<file path="config.mk">
export PLATFORM = ihp-sg13g2
export DESIGN_NAME = peri_readout_arbiter
export DESIGN_NICKNAME = d
export VERILOG_FILES = /design/src/rtl/peri_pkg.sv /design/src/rtl/rr_pick.sv /design/src/rtl/peri_readout_arbiter.sv
export SDC_FILE = /design/constraint.sdc
export NUM_CORES = 1
export LEC_CHECK = 0
export BUFFER_PORTS_ARGS = -buffer_cell sg13g2_buf_2
export CORE_ASPECT_RATIO = 1.5
export CORE_MARGIN = 17
export CORE_UTILIZATION = 49
export DETAILED_ROUTE_END_ITERATION = 10
export GPL_TIMING_DRIVEN = 0
export PLACE_DENSITY = 0.83
export SLEW_MARGIN = 20
export SYNTH_ARGS = -nofsm -noshare
export SYNTH_HDL_FRONTEND = slang
export SYNTH_SLANG_ARGS = --single-unit
</file>
<file path="constraint.sdc">
create_clock -name clk_40MHz -period 2.1 [get_ports clk_40MHz]
set_input_delay 0.105 -clock clk_40MHz [delete_from_list [all_inputs] [get_ports clk_40MHz]]
set_output_delay 0.105 -clock clk_40MHz [all_outputs]
set_load 0.05 [all_outputs]
</file>
<file path="src/rtl/peri_pkg.sv">
// Shared periphery definitions: readout FSM encoding and default geometry
// of the column_pixel_peri FIFO interface.
package peri_pkg;

  localparam int unsigned PERI_N_COL  = 8;
  localparam int unsigned PERI_DATA_W = 28;

  typedef enum logic [1:0] {
    ST_IDLE = 2'd0,
    ST_POP  = 2'd1,
    ST_WAIT = 2'd2
  } arb_state_t;

endpackage

</file>
<file path="src/rtl/rr_pick.sv">
// Combinational circular priority encoder: first set req bit after base,
// scanning base+1 .. base+N (mod N). N must be a power of two.
module rr_pick #(
  parameter int unsigned N     = 8,
  parameter int unsigned IDX_W = $clog2(N)
) (
  input  logic [N-1:0]     req,
  input  logic [IDX_W-1:0] base,
  output logic             found,
  output logic [IDX_W-1:0] idx
);

  logic [IDX_W-1:0] cand;

  always_comb begin
    found = 1'b0;
    idx   = base;
    cand  = base;
    for (int unsigned k = 1; k <= N; k++) begin
      // Truncation to IDX_W bits performs the modulo-N wrap.
      cand = base + IDX_W'(k);
      if (!found && req[cand]) begin
        found = 1'b1;
        idx   = cand;
      end
    end
  end

endmodule

</file>
<file path="src/rtl/peri_readout_arbiter.sv">
// Round-robin readout arbiter: polls column FIFOs, pops up to BURST words
// per grant and forwards {column, word} on a single valid/ready output.
module peri_readout_arbiter
  import peri_pkg::*;
#(
  parameter int unsigned N_COL  = PERI_N_COL,
  parameter int unsigned DATA_W = PERI_DATA_W,
  parameter int unsigned BURST  = 4,
  parameter int unsigned IDX_W  = $clog2(N_COL)
) (
  input  logic                      clk_40MHz,
  input  logic                      rst_n,
  input  logic                      enable,
  input  logic [N_COL-1:0]          empty,
  input  logic [N_COL*DATA_W-1:0]   fifo_data,
  output logic [N_COL-1:0]          shakehands_next,
  output logic                      out_valid,
  input  logic                      out_ready,
  output logic [IDX_W+DATA_W-1:0]   out_data,
  output logic                      busy,
  output logic [15:0]               word_cnt
);

  localparam int unsigned BURST_W = 4;

  arb_state_t          state_q, state_d;
  logic [IDX_W-1:0]    gnt_q, gnt_d;
  logic [BURST_W-1:0]  burst_q, burst_d;
  logic [N_COL-1:0]    shk_d;
  logic [15:0]         cnt_q;
  logic                pick_found;
  logic [IDX_W-1:0]    pick_idx;
  logic                slot_free;
  logic [DATA_W-1:0]   col_word [N_COL];

  always_comb begin
    for (int unsigned i = 0; i < N_COL; i++) begin
      col_word[i] = fifo_data[i*DATA_W +: DATA_W];
    end
  end

  rr_pick #(
    .N     (N_COL),
    .IDX_W (IDX_W)
  ) u_pick (
    .req   (~empty),
    .base  (gnt_q),
    .found (pick_found),
    .idx   (pick_idx)
  );

  assign slot_free = !out_valid || out_ready;

  always_comb begin
    state_d = state_q;
    gnt_d   = gnt_q;
    burst_d = burst_q;
    shk_d   = '0;
    case (state_q)
      ST_IDLE: begin
        if (enable && pick_found && slot_free) begin
          gnt_d           = pick_idx;
          shk_d[pick_idx] = 1'b1;
          burst_d         = '0;
          state_d         = ST_POP;
        end
      end
      ST_POP: begin
        burst_d = burst_q + 1'b1;
        state_d = ST_WAIT;
      end
      ST_WAIT: begin
        if (enable && !empty[gnt_q] && (burst_q < BURST_W'(BURST)) && slot_free) begin
          shk_d[gnt_q] = 1'b1;
          state_d      = ST_POP;
        end else begin
          state_d = ST_IDLE;
        end
      end
      default: state_d = ST_IDLE;
    endcase
  end

  always_ff @(posedge clk_40MHz or negedge rst_n) begin
    if (!rst_n) begin
      state_q         <= ST_IDLE;
      gnt_q           <= IDX_W'(N_COL - 1);
      burst_q         <= '0;
      shakehands_next <= '0;
    end else begin
      state_q         <= state_d;
      gnt_q           <= gnt_d;
      burst_q         <= burst_d;
      shakehands_next <= shk_d;
    end
  end

  // A POP load takes priority over the handshake clear so back-to-back words keep out_valid high.
  always_ff @(posedge clk_40MHz or negedge rst_n) begin
    if (!rst_n) begin
      out_valid <= 1'b0;
      out_data  <= '0;
      cnt_q     <= '0;
    end else begin
      if (state_q == ST_POP) begin
        out_valid <= 1'b1;
        out_data  <= {gnt_q, col_word[gnt_q]};
      end else if (out_valid && out_ready) begin
        out_valid <= 1'b0;
      end
      if (out_valid && out_ready && (cnt_q != '1)) begin
        cnt_q <= cnt_q + 16'd1;
      end
    end
  end

  assign word_cnt = cnt_q;
  assign busy     = (state_q != ST_IDLE) || out_valid;

endmodule
</file>
==> out/qor.log, run 1 <==
qor: power.power.share.sequential 0.256
qor: floorplan.tapcell.inserted 0
qor: critical_path.slowest_delay 180 ps
qor: yosys.postSynth.topFlopCell sg13g2_dfrbpq_1
qor: sta.rsz0062_at_grt false
qor: outcome.violations fanout limit
qor: placed_design.hpwl_reported_at_the_end_of_detailed_placement 26.6 mm
qor: sta.report.final.slew_viol_count 0
qor: sta.number_of_max_fanout_violations_in_the_final_report 1
qor: yosys.synth_top_area_share 0.342
qor: cts.numCtsBuffers 17
qor: job.max_cap_viol_count 0
qor: floorplan.die_outline_area 0.0297 mm²
qor: critical_path.worst_path_dominant_cell_family buffers and inverters
qor: yosys.synth.most_common_cell sg13g2_dfrbpq_1
qor: yosys.synthesis.instances 506
qor: yosys.avgSynthCellArea 18.4 µm²
qor: floorplan.die_width 147 µm
qor: detailed_routing.drcViolationCount 0
qor: hold_path.hp-class input port to flip-flop
qor: detailed_routing.route.detailed.vias_per_inst 6.61
qor: layout.layout-drive-gt1-share 0.400
qor: detailed_routing.vias 5,835
qor: power.p_leak 450 nW
qor: power.total_power 9.84 mW
qor: cts.clock_latency 290 ps
qor: sta.fmax 500 MHz
qor: critical_path.crit_path_start_kind flip-flop
qor: sta.setup_violations 0
qor: critical_path.critical-path-top-cell-by-count sg13g2_buf_2
qor: critical_path.timing.critical_path.buf_inv 7
qor: sta.min_period 2000 ps
qor: power.vdd_ir_drop_max 10.1 mV
qor: detailed_routing.drt_first_pass_iters 5
qor: sta.timing.final.hold_violations 0
qor: critical_path.worst_endpoint_data_arrival_time 2160 ps
qor: cts.hold_fix_buffers_cts 0
qor: sta.final_min_period_over_clock_period 0.953
qor: cts.clk_pin_slew_worst_paths 30 ps
qor: layout.design.final.nets 1,106
qor: power.sw_frac_of_total 0.368
qor: detailed_routing.detail_route.iter0.violations 555
qor: layout.design_area 0.0133 mm²
qor: global_route.grt_pass1_wl 46.1 mm
qor: placed_design.buffer_ports.inserted 287
qor: yosys.netlist_top_cells_count sg13g2_dfrbpq_1 (65), sg13g2_mux4_1 (64), sg13g2_nand2_1 (53)
qor: layout.n_fill_cell 809
qor: cts.cts_tree built
qor: yosys.total_of_flip_flops_plus_latches_after_synthesis 65
qor: yosys.synthDominantAreaCellType sg13g2_dfrbpq_1
qor: power.clock_network_power_share 0.165
qor: global_route.overflow 0
qor: cts.clock_path_buffers 2
qor: yosys.synth.yosys.seq_area_share 0.342
qor: detailed_routing.totalWireLength 31.7 mm
qor: floorplan.core_area 0.0186 mm²
qor: critical_path.timing.critical_path.fanout_max 8
qor: global_route.via_count_of_the_first_global_routing_pass 5,808
qor: yosys.mappedNetlistNets 742
qor: placed_design.placedInstanceArea 0.0122 mm²
qor: cts.tritoncts_num_sinks 65
qor: yosys.warning_count_from_the_yosys_run 1
qor: cts.htreeDepth 4
qor: global_route.antenna_found_initial 0
qor: detailed_routing.wl_per_cell 35.8 µm
qor: critical_path.worstPathCellList buf_8 -> buf_8 -> buf_2 -> inv_2 -> buf_2 -> or2_1 -> nand4_1 -> buf_4 -> a21o_1 -> a21o_1 -> a221oi_1 -> buf_2 -> nand3_1 -> a22oi_1
qor: outcome.run_status finished with violations
qor: floorplan.design.portCount 293
qor: critical_path.timing.setup.critical_path_class flip-flop to flip-flop
qor: sta.maxSlewHeadroom 0.830
qor: placed_design.place.gp.congestion 0.691
qor: sta.tightestPinTransition 427 ps
qor: yosys.synth_cell_type_count 33
qor: yosys.synth_top_cells_by_area sg13g2_dfrbpq_1 (34%), sg13g2_mux4_1 (26%), sg13g2_o21ai_1 (4.7%), sg13g2_nand2_1 (4.1%), sg13g2_a21oi_1 (3.5%)
qor: global_route.pin_count_of_the_biggest_net_entering_global_routing 17
qor: floorplan.die_height 203 µm
qor: power.power_switching 3.62 mW
qor: critical_path.critical_path.endpoint_type flip-flop
qor: layout.antenna_cells 0
qor: cts.cts_root_buffer sg13g2_buf_8
qor: sta.clock-skew-final 5.31 ps
qor: critical_path.worst-endpoint-required 2260 ps
qor: power.power.density_cell_area 738 mW/mm²
qor: floorplan.initial_utilization 0.500
qor: power.internal-power 6.22 mW
qor: power.pwr-share-comb 0.579
qor: layout.synthToLayoutAreaGrowth 43.5%
qor: global_route.track_usage 0.142
qor: detailed_routing.postRouteAntennaNets 0
qor: yosys.post_synth_instance_area 0.00930 mm²
qor: critical_path.critical_path.slowest_cell sg13g2_dfrbpq_1
qor: floorplan.num_rows 44
layout by cell type (no fill, tap or decap), types with 15 or more instances in the layout:
cell / Yosys / routed
sg13g2_and2_1: 36 / 36
sg13g2_buf_2: 13 / 305
sg13g2_inv_1: 11 / 26
sg13g2_o21ai_1: 48 / 48
sg13g2_dfrbpq_1: 65 / 64
sg13g2_buf_1: 27 / 66
sg13g2_nand2_1: 53 / 53
sg13g2_nand3_1: 17 / 17
sg13g2_a21oi_1: 36 / 33
sg13g2_nor2_1: 20 / 20
sg13g2_xnor2_1: 15 / 15
sg13g2_buf_16: 1 / 17
sg13g2_mux4_1: 64 / 64
state kept, by name (all words and copies together) (netlist names):
register         flops
state_q              2
out_data            31
out_valid            1
burst_q              4
gnt_q                3
word_cnt            16
shakehands_next      8
logic make-up (layout without fill, tap and decap cells):
family	count (synthesis)	count (layout)	share of synthesized area
DFF	65	65	0.342
xor gates and xnor gates	17	17	0.0265
buffers and inverters	61	438	0.0597
AOI/OAI and AO/OA	106	106	0.111
and+or+nand+nor	179	179	0.171
muxes	78	78	0.290
through the flow:
stage / setup WS (ps) / hold slack, ps / std cells / setup TNS, ps / utilization
3_5_place_dp: -969 / 275 / 839 / -26000 / 0.658
3_3_place_gp: 244 / 272 / 793 / 0 / 0.640
6_report: 99.6 / 29.2 / 883 / 0 / 0.717
4_1_cts: 14.1 / 17.0 / 873 / 0 / 0.709
2_1_floorplan: 519 / 202 / 506 / 0 / -
5_1_grt: 25.1 / 25.6 / 883 / 0 / 0.717
worst paths after layout:
path | from | slack, ps | depth (start not counted) | end
max | gnt_q[0]$_DFFE_PN1P_ | 100 | 14 | shakehands_next[6]$_DFF_PN0_
min | out_ready | 30 | 3 | out_valid$_DFFE_PN0P_
max reg2reg | gnt_q[0]$_DFFE_PN1P_ | 100 | 14 | shakehands_next[6]$_DFF_PN0_
min reg2reg | out_data[20]$_DFFE_PN0P_ | 280 | 2 | out_data[20]$_DFFE_PN0P_
max in group asynchronous | rst_n | 1490 | 4 | shakehands_next[3]$_DFF_PN0_
min in group asynchronous | rst_n | 240 | 2 | gnt_q[1]$_DFFE_PN1P_
worst register-to-register path, stage delays in order, from the launching register on:
cell and delay, ps:
sg13g2_dfrbpq_1 180, sg13g2_buf_8 90, sg13g2_buf_8 70, sg13g2_buf_2 130, sg13g2_inv_2 40, sg13g2_buf_2 140
sg13g2_or2_1 110, sg13g2_nand4_1 130, sg13g2_buf_4 120, sg13g2_a21o_1 150, sg13g2_a21o_1 130, sg13g2_a221oi_1 160
sg13g2_buf_2 150, sg13g2_nand3_1 140, sg13g2_a22oi_1 110
power groups by stage:
stage / Combinational (mW) / Sequential (mW) / Clock [mW]
2_1_floorplan: 3.32 / 3.13 / 0
3_3_place_gp: 5.05 / 2.52 / 0
6_report: 5.70 / 2.52 / 1.62
3_5_place_dp: 5.37 / 2.53 / 0
4_1_cts: 5.49 / 2.53 / 1.65
5_1_grt: 6.06 / 2.56 / 1.71
per-layer routing:
layer	wire length [µm]	part of all wire	GRT usage
Metal5	13	0.00041	0
Metal4	2320	0.073	0.0134
Metal3	12900	0.41	0.204
Metal2	16400	0.52	0.373
area by class of cell:
type / instances / area (µm²) / area share
clock buffer: 17 / 749 / 0.0562
sequential: 65 / 3190 / 0.239
multi-input combinational: 380 / 5590 / 0.419
inverter: 14 / 81.6 / 0.00612
buffer: 47 / 492 / 0.0368
timing repair buffer: 345 / 3160 / 0.237
clock inverter: 15 / 81.6 / 0.00612
timing repair:
item / CTS / global route
hold endpoints to repair: 0 / 0
pin swaps: 3 / 7
endpoints found under the setup margin: 46 / 27
setup buffers: 2 / 9
gates resized for setup: 27 / 14
No activity file was read; power rests on OpenSTA's default activity.
==> inputs of run 2 (changes only) <==
--- a/config.mk
+++ b/config.mk
@@ -8,11 +8,12 @@
 export BUFFER_PORTS_ARGS = -buffer_cell sg13g2_buf_2
 export CORE_ASPECT_RATIO = 1.5
 export CORE_MARGIN = 17
-export CORE_UTILIZATION = 49
+export CORE_UTILIZATION = 50
 export DETAILED_ROUTE_END_ITERATION = 10
 export GPL_TIMING_DRIVEN = 0
 export PLACE_DENSITY = 0.83
 export SLEW_MARGIN = 20
 export SYNTH_ARGS = -nofsm -noshare
 export SYNTH_HDL_FRONTEND = slang
+export SYNTH_HIERARCHICAL = 1
 export SYNTH_SLANG_ARGS = --single-unit
==> constraint.sdc (replaced) <==
create_clock -name clk_40MHz -period 2.1 [get_ports clk_40MHz]
set_input_delay 0.63 -clock clk_40MHz [delete_from_list [all_inputs] [get_ports clk_40MHz]]
set_output_delay 0.63 -clock clk_40MHz [all_outputs]
set_load 0.05 [all_outputs]
==> out/qor.log, run 2 <==
qor: layout.synthToLayoutAreaGrowth 49.0%
qor: floorplan.initial_utilization 0.512 [+0.0119]
qor: cts.tritoncts_num_sinks 65 [unchanged]
qor: job.max_cap_viol_count 0 [unchanged]
qor: floorplan.die_outline_area 0.0309 mm² [+4.2%]
qor: yosys.mappedNetlistNets 894 [+20%]
qor: critical_path.worst-r2r-setup-slack 0 ps [-100 ps]
qor: cts.clock_latency 300 ps [about the same]
qor: critical_path.crit_path_start_kind input port
qor: sta.maxSlewHeadroom 0.842 [+0.0124]
qor: critical_path.setup.worst_path.start empty[3]
qor: yosys.synth.yosys.seq_area_share 0.319 [-0.0235]
qor: sta.setup_violations 9 [+9]
qor: cts.clk_pin_slew_worst_paths 30 ps [about the same]
qor: detailed_routing.route.detailed.vias_per_inst 6.93 [+4.9%]
qor: global_route.grt_pass1_wl 55.2 mm [+20%]
qor: layout.antenna_cells 0 [unchanged]
qor: critical_path.worst_r2r_startpoint gnt_q[2]$_DFFE_PN1P_
qor: detailed_routing.wl_metal4 5.45 mm [+140%]
qor: sta.min_period 2140 ps [+135 ps]
qor: layout.layout.cells.most_common_list sg13g2_buf_2 (316), sg13g2_buf_1 (124), sg13g2_dfrbpq_1 (63), sg13g2_inv_1 (56), sg13g2_mux2_1 (53)
qor: sta.report.final.slew_viol_count 0 [unchanged]
qor: layout.layout-drive-gt1-share 0.361 [-0.0387]
qor: critical_path.critical-path-top-cell-by-count sg13g2_buf_1
qor: hold_path.hp-class flip-flop to flip-flop
qor: cts.htreeDepth 4 [unchanged]
qor: detailed_routing.wl_per_cell 36.9 µm [+2.9%]
qor: placed_design.buffer_ports.inserted 292 [+1.7%]
qor: placed_design.dp_cells 1,008 [+20%]
qor: cts.clock_path_buffers 2 [unchanged]
qor: global_route.track_usage 0.167 [+0.0245]
qor: critical_path.worst-endpoint-required 2270 ps [about the same]
qor: critical_path.timing.setup.critical_path_class input port to flip-flop
qor: detailed_routing.drt_first_pass_iters 4 [-1]
qor: floorplan.die_height 207 µm [+2.2%]
qor: global_route.via_count_of_the_first_global_routing_pass 6,748 [+16%]
qor: yosys.total_of_flip_flops_plus_latches_after_synthesis 65 [unchanged]
qor: power.power_switching 4.37 mW [+21%]
qor: floorplan.core_area 0.0195 mm² [+4.9%]
qor: detailed_routing.wirelength_metal2 18.9 mm [+15%]
qor: sta.fmax 468 MHz [-6.3%]
qor: power.power.share.sequential 0.238 [-0.018]
qor: layout.design_area 0.0149 mm² [+12%]
qor: layout.instances_no_fill 1,094 [+24%]
qor: yosys.postSynth.topFlopCell sg13g2_dfrbpq_1
qor: layout.layout_commonest_cell sg13g2_buf_2
qor: detailed_routing.routed-wl-metal3 15.9 mm [+23%]
qor: sta.clock-skew-final 4.16 ps [-1.15 ps]
qor: sta.tightestPinTransition 396 ps [-31.0 ps]
qor: yosys.synthesis.instances 658 [+30%]
qor: yosys.post_synth_instance_area 0.00999 mm² [+7.4%]
qor: global_route.overflow 0 [unchanged]
qor: power.pwr-share-comb 0.608 [+0.029]
qor: placed_design.placedInstanceArea 0.0131 mm² [+7.1%]
qor: critical_path.critical_path.endpoint shakehands_next[1]$_DFF_PN0_
qor: power.sw_frac_of_total 0.412 [+0.0442]
qor: yosys.synth_top_cells_by_area sg13g2_dfrbpq_1 (32%), sg13g2_mux2_1 (10%), sg13g2_mux4_1 (8.0%), sg13g2_a22oi_1 (4.8%), sg13g2_a221oi_1 (4.1%)
qor: yosys.synth.most_common_cell sg13g2_dfrbpq_1
qor: layout.top_register out_data
qor: yosys.synth_top_area_share 0.319 [-0.0235]
qor: floorplan.tapcell.inserted 0 [unchanged]
qor: outcome.violations fanout limit, setup timing
qor: cts.cts_tree built
qor: yosys.warning_count_from_the_yosys_run 4 [+3]
qor: cts.numCtsBuffers 17 [unchanged]
qor: placed_design.hpwl_reported_at_the_end_of_detailed_placement 31.7 mm [+19%]
qor: outcome.run_status finished with violations
qor: hold_path.min_from out_data[29]$_DFFE_PN0P_
qor: floorplan.design.portCount 293 [unchanged]
qor: layout.design.final.nets 1,317 [+19%]
qor: cts.hold_fix_buffers_cts 0 [unchanged]
qor: power.vdd_ir_drop_max 9.57 mV [-5.6%]
qor: critical_path.r2r.worst_path.cells 16 [+2]
qor: power.p_leak 421 nW [-6.5%]
qor: floorplan.num_rows 45 [+2.3%]
qor: detailed_routing.detail_route.iter0.violations 711 [+28%]
qor: yosys.synthDominantAreaCellType sg13g2_dfrbpq_1
qor: sta.final_min_period_over_clock_period 1.02 [+0.0643]
qor: global_route.pin_count_of_the_biggest_net_entering_global_routing 17 [unchanged]
qor: sta.timing.final.hold_violations 0 [unchanged]
qor: critical_path.worstPathCellList buf_2 -> inv_4 -> buf_16 -> mux2_1 -> mux4_1 -> buf_1 -> buf_1 -> buf_1 -> nand2b_1 -> o21ai_1 -> or4_1 -> buf_1 -> nand2b_1 -> nor3_2 -> a21o_1
qor: sta.worst_slack -35.4 ps [-135 ps]
qor: critical_path.critical_path.slowest_cell sg13g2_mux4_1
qor: yosys.synth_cell_type_count 33 [unchanged]
qor: layout.n_fill_cell 839 [+3.7%]
qor: detailed_routing.drcViolationCount 0 [unchanged]
qor: critical_path.reg_to_reg_end shakehands_next[0]$_DFF_PN0_
qor: critical_path.critical_path.endpoint_type flip-flop
qor: critical_path.slowest_delay 270 ps [+90 ps]
qor: cts.cts_root_buffer sg13g2_buf_8
qor: power.power.density_cell_area 713 mW/mm² [-3.4%]
qor: sta.number_of_max_fanout_violations_in_the_final_report 1 [unchanged]
qor: power.internal-power 6.24 mW [+0.28%]
qor: critical_path.timing.critical_path.fanout_max 8 [unchanged]
qor: detailed_routing.totalWireLength 40.3 mm [+27%]
qor: placed_design.place.gp.congestion 0.572 [-17%]
qor: detailed_routing.postRouteAntennaNets 0 [unchanged]
qor: yosys.netlist_top_cells_count sg13g2_dfrbpq_1 (65), sg13g2_mux2_1 (57), sg13g2_inv_1 (54)
qor: global_route.antenna_found_initial 0 [unchanged]
qor: floorplan.die_width 149 µm [+2.0%]
qor: layout.largest_register_ffs 31 [unchanged]
qor: yosys.avgSynthCellArea 15.2 µm² [-17%]
qor: power.clock_network_power_share 0.154 [-0.011]
qor: detailed_routing.vias 7,585 [+30%]
qor: critical_path.worst_endpoint_data_arrival_time 2310 ps [+150 ps]
run 2: changes by cell type in the layout (fill, tap and decap cells not counted), moves of 20 or more:
cell / change
sg13g2_mux2_1: +41
sg13g2_a221oi_1: +24
sg13g2_buf_1: +58
sg13g2_mux4_1: -43
sg13g2_a22oi_1: +33
sg13g2_a21o_1: +20
sg13g2_nand3_1: +25
sg13g2_inv_1: +30
run 2: critical path, delay by kind of cell:
kind            cells  cell delay [ps]
compound gates      2              190
simple gates        4              480
buf+inv             7              590
mux                 2              440
run 2: how the worst min path moves through the flow:
stage                          endpoint  slack, ps  cells after the start
6_report       out_data[29]$_DFFE_PN0P_        300                      2
5_1_grt        word_cnt[10]$_DFFE_PN0P_        320                      1
4_1_cts         out_data[8]$_DFFE_PN0P_        300                      2
3_5_place_dp   out_data[17]$_DFFE_PN0P_        290                      2
3_3_place_gp   out_data[28]$_DFFE_PN0P_        270                      2
2_1_floorplan    burst_q[3]$_DFFE_PN0P_        270                      1
run 2: per-stage QoR:
| step | power [mW] | setup TNS [ps] | worst slack (ps) | hold slack [ps] | util |
|---|---|---|---|---|---|
| floorplan | 6.14 | 0 | 9.75 | 270 | - |
| global placement | 7.53 | -4430 | -464 | 271 | 0.650 |
| detailed placement | 7.87 | -17030 | -1240 | 287 | 0.672 |
| CTS | 10.1 | -641 | -109 | 297 | 0.749 |
| global route | 11.0 | -630 | -87.8 | 316 | 0.763 |
| finish | 10.6 | -173 | -35.4 | 297 | 0.763 |
run 2: area by class of cell:
cell class	instances	area (µm²)	share of cell area
Multi-Input combinational cell	481	6040	0.406
Buffer	47	528	0.0355
Timing Repair Buffer	415	3930	0.264
Sequential cell	65	3190	0.214
Inverter	54	377	0.0253
Clock buffer	17	749	0.0503
Clock inverter	15	81.6	0.00548
run 2: cell families (layout without fill, tap and decap cells):
group / after synthesis / in the layout / share of synthesized area
multiplexers: 79 / 79 / 0.186
buffers and inverters: 112 / 548 / 0.0866
flip-flops: 65 / 65 / 0.319
AND/OR/NAND/NOR: 220 / 220 / 0.207
XOR/XNOR: 7 / 7 / 0.0102
AO/OA/AOI/OAI: 175 / 175 / 0.192
run 2: per-layer routing:
metal	vias to the layer above	GRT usage	part of all wire
Metal1	3347	-	-
Metal2	3528	0.432	0.47
Metal3	698	0.231	0.40
Metal4	12	0.0284	0.14
Metal5	-	0	0.0021
run 2: repair_timing:
item	4_1_cts	5_1_grt
cloned	0	0
setup buffers	32	35
resized for setup	67	46
pin swaps	15	15
setup endpoints to repair	16	14
run 2: power groups by stage:
stage,Clock (mW),Combinational [mW],Sequential [mW]
after floorplan,0,3.03,3.11
after global placement,0,5.04,2.49
after detailed placement,0,5.37,2.50
after CTS,1.63,6.00,2.50
after global routing,1.70,6.75,2.55
final,1.64,6.45,2.53
==> inputs of run 3 (changes only) <==
--- a/config.mk
+++ b/config.mk
@@ -12,6 +12,7 @@
 export DETAILED_ROUTE_END_ITERATION = 10
 export GPL_TIMING_DRIVEN = 0
 export PLACE_DENSITY = 0.83
+export SKIP_LAST_GASP = 1
 export SLEW_MARGIN = 20
 export SYNTH_ARGS = -nofsm -noshare
 export SYNTH_HDL_FRONTEND = slang
==> out/qor.log, run 3 (same netlist as run 2, synthesis figures left out) <==
qor: outcome.run_status finished with violations
qor: outcome.violations fanout limit, setup timing
qor: layout.layout_commonest_cell sg13g2_buf_2
qor: sta.rsz0062_at_grt true
qor: floorplan.tapcell.inserted 0 [unchanged]
qor: detailed_routing.route.detailed.vias_per_inst 6.94 [+0.12%]
qor: critical_path.slowest_delay 270 ps [about the same]
qor: global_route.overflow 0 [unchanged]
qor: sta.tightestPinTransition 400 ps [+4.03 ps]
qor: cts.cts_tree built
qor: layout.largest_register_ffs 31 [unchanged]
qor: global_route.grt_pass1_wl 55.2 mm [unchanged]
qor: critical_path.crit_path_start_kind input port
qor: placed_design.dp_cells 1,008 [unchanged]
qor: hold_path.timing.hold.worst_path_depth 2 [unchanged]
qor: critical_path.critical_path.slowest_cell sg13g2_mux4_1
qor: global_route.pin_count_of_the_biggest_net_entering_global_routing 17 [unchanged]
qor: floorplan.design.portCount 293 [unchanged]
qor: layout.layout-drive-gt1-share 0.359 [-0.00183]
qor: critical_path.cp.depth 14 [-1]
qor: global_route.track_usage 0.167 [unchanged]
qor: sta.min_period 2140 ps [+2.10 ps]
qor: layout.design.final.nets 1,317 [unchanged]
qor: detailed_routing.detail_route.iter0.violations 712 [+0.14%]
qor: critical_path.timing.setup.critical_path_class input port to flip-flop
qor: global_route.antenna_found_initial 0 [unchanged]
qor: critical_path.worst-endpoint-required 2270 ps [about the same]
qor: floorplan.core_area 0.0195 mm² [unchanged]
qor: cts.clk_pin_slew_worst_paths 30 ps [about the same]
qor: critical_path.timing.critical_path.buf_inv 6 [-1]
qor: critical_path.critical-path-top-cell-by-count sg13g2_buf_1
qor: global_route.via_count_of_the_first_global_routing_pass 6,748 [unchanged]
qor: placed_design.hpwl_reported_at_the_end_of_detailed_placement 31.7 mm [unchanged]
qor: floorplan.num_rows 45 [unchanged]
qor: power.p_leak 420 nW [about the same]
qor: detailed_routing.routed-wl-metal3 15.9 mm [-0.43%]
qor: placed_design.buffer_ports.inserted 292 [unchanged]
qor: power.sw_frac_of_total 0.412 [about the same]
qor: sta.number_of_max_fanout_violations_in_the_final_report 1 [unchanged]
qor: placed_design.dpl_worst_slack -1240 ps [unchanged]
qor: detailed_routing.wl_per_cell 36.8 µm [about the same]
qor: layout.instances_no_fill 1,094 [unchanged]
qor: floorplan.die_outline_area 0.0309 mm² [unchanged]
qor: sta.clock-skew-final 4.07 ps [-0.0873 ps]
qor: cts.clock_latency 300 ps [about the same]
qor: layout.top_register out_data
qor: layout.synthToLayoutAreaGrowth 49.0% [about the same]
qor: floorplan.die_width 149 µm [unchanged]
qor: detailed_routing.totalWireLength 40.3 mm [about the same]
qor: cts.numCtsBuffers 17 [unchanged]
qor: power.clock_network_power_share 0.154 [about the same]
qor: detailed_routing.top_layer_used Metal5
qor: layout.antenna_cells 0 [unchanged]
qor: cts.htreeDepth 4 [unchanged]
qor: layout.layout.cells.most_common_list sg13g2_buf_2 (316), sg13g2_buf_1 (124), sg13g2_dfrbpq_1 (63), sg13g2_inv_1 (58), sg13g2_mux2_1 (53)
qor: power.pwr-share-comb 0.607 [about the same]
qor: sta.timing.final.hold_violations 0 [unchanged]
qor: detailed_routing.vias 7,594 [+0.12%]
qor: cts.tritoncts_num_sinks 65 [unchanged]
qor: sta.worst_slack -37.5 ps [-2.10 ps]
qor: detailed_routing.wl_metal4 5.52 mm [+1.2%]
qor: sta.maxSlewHeadroom 0.841 [-0.00161]
qor: floorplan.die_height 207 µm [unchanged]
qor: critical_path.worstPathCellList buf_2 -> inv_1 -> mux2_2 -> mux4_1 -> buf_1 -> buf_1 -> buf_1 -> nand2b_1 -> o21ai_1 -> or4_1 -> buf_1 -> nand2b_1 -> nor3_2 -> a21o_1
qor: sta.report.final.slew_viol_count 0 [unchanged]
qor: sta.setup_violations 9 [unchanged]
qor: sta.fmax 468 MHz [about the same]
qor: power.vdd_ir_drop_max 9.57 mV [about the same]
qor: detailed_routing.drcViolationCount 0 [unchanged]
qor: critical_path.r2r.worst_path.cells 16 [unchanged]
qor: critical_path.critical_path.endpoint_type flip-flop
qor: detailed_routing.postRouteAntennaNets 0 [unchanged]
qor: cts.clock_path_buffers 2 [unchanged]
qor: detailed_routing.drt_first_pass_iters 4 [unchanged]
qor: floorplan.initial_utilization 0.512 [unchanged]
qor: placed_design.place.gp.congestion 0.572 [unchanged]
qor: critical_path.timing.critical_path.fanout_max 7 [-1]
qor: power.internal-power 6.24 mW [about the same]
qor: power.power.share.sequential 0.238 [about the same]
qor: power.power_switching 4.37 mW [about the same]
qor: hold_path.hp-class flip-flop to flip-flop
qor: critical_path.worst_endpoint_data_arrival_time 2310 ps [about the same]
qor: detailed_routing.wirelength_metal2 18.8 mm [-0.45%]
qor: sta.final_min_period_over_clock_period 1.02 [about the same]
qor: power.power.density_cell_area 713 mW/mm² [about the same]
qor: cts.cts_root_buffer sg13g2_buf_8
qor: critical_path.worst_path_dominant_cell_family buffers and inverters
qor: job.max_cap_viol_count 0 [unchanged]
[run 3: changes by cell type in the layout (fill, tap and decap cells not counted)]
cell          change
sg13g2_inv_1      +2
sg13g2_inv_2      -1
sg13g2_inv_4      -1
[run 3: metal layers]
metal / up-vias / GRT usage
Metal1: 3347 / -
Metal2: 3529 / 0.432
Metal3: 702 / 0.231
Metal4: 16 / 0.0284
Metal5: - / 0
[run 3: stage by stage]
| stage | util | cell area (µm²) | hold WS (ps) | total power, mW | TNS (ps) |
|---|---|---|---|---|---|
| after floorplan | - | 10000 | 270 | 6.14 | 0 |
| after detailed placement | 0.672 | 13100 | 287 | 7.87 | -17030 |
| after global routing | 0.763 | 14900 | 316 | 11.0 | -652 |
| after global placement | 0.650 | 12700 | 271 | 7.53 | -4430 |
| after CTS | 0.749 | 14600 | 297 | 10.1 | -641 |
| final | 0.763 | 14900 | 297 | 10.6 | -200 |
[run 3: path summary, 6_finish.rpt]
path / startpoint / end / slack [ps]
min in group asynchronous: rst_n / word_cnt[14]$_DFFE_PN0P_ / 730
min reg2reg: out_data[29]$_DFFE_PN0P_ / out_data[29]$_DFFE_PN0P_ / 300
min: out_data[29]$_DFFE_PN0P_ / out_data[29]$_DFFE_PN0P_ / 300
max in group asynchronous: rst_n / out_data[23]$_DFFE_PN0P_ / 770
max: empty[5] / shakehands_next[1]$_DFF_PN0_ / -40
max reg2reg: gnt_q[2]$_DFFE_PN1P_ / shakehands_next[0]$_DFF_PN0_ / 0
[run 3: repair_timing]
action / 4_1_cts / 5_1_grt
endpoints found under the setup margin: 16 / 14
hold buffers: 0 / 0
pin swaps: 15 / 15
setup buffers: 32 / 35
resized for setup: 67 / 43
endpoints found under the hold margin: 0 / 0
[run 3: power by group through the flow]
stage	Combinational [mW]	Clock (mW)	Sequential, mW
after floorplan	3.03	0	3.11
after global placement	5.04	0	2.49
after detailed placement	5.37	0	2.50
after CTS	6.00	1.63	2.50
after global routing	6.75	1.70	2.55
final	6.45	1.64	2.53
[run 3: area by class of cell]
cell class,count,area (µm²)
Buffer,47,528
Clock buffer,17,749
Clock inverter,15,81.6
Fill cell,840,4630
Inverter,54,370
Multi-Input combinational cell,481,6040
Sequential cell,65,3190
Timing Repair Buffer,415,3930
[run 3: worst min-delay path: cells and delay by family, from the launching register on]
family	cells	cell delay (ps)
and+or+nand+nor	1	40
AOI/OAI and AO/OA	1	40
DFF	1	180
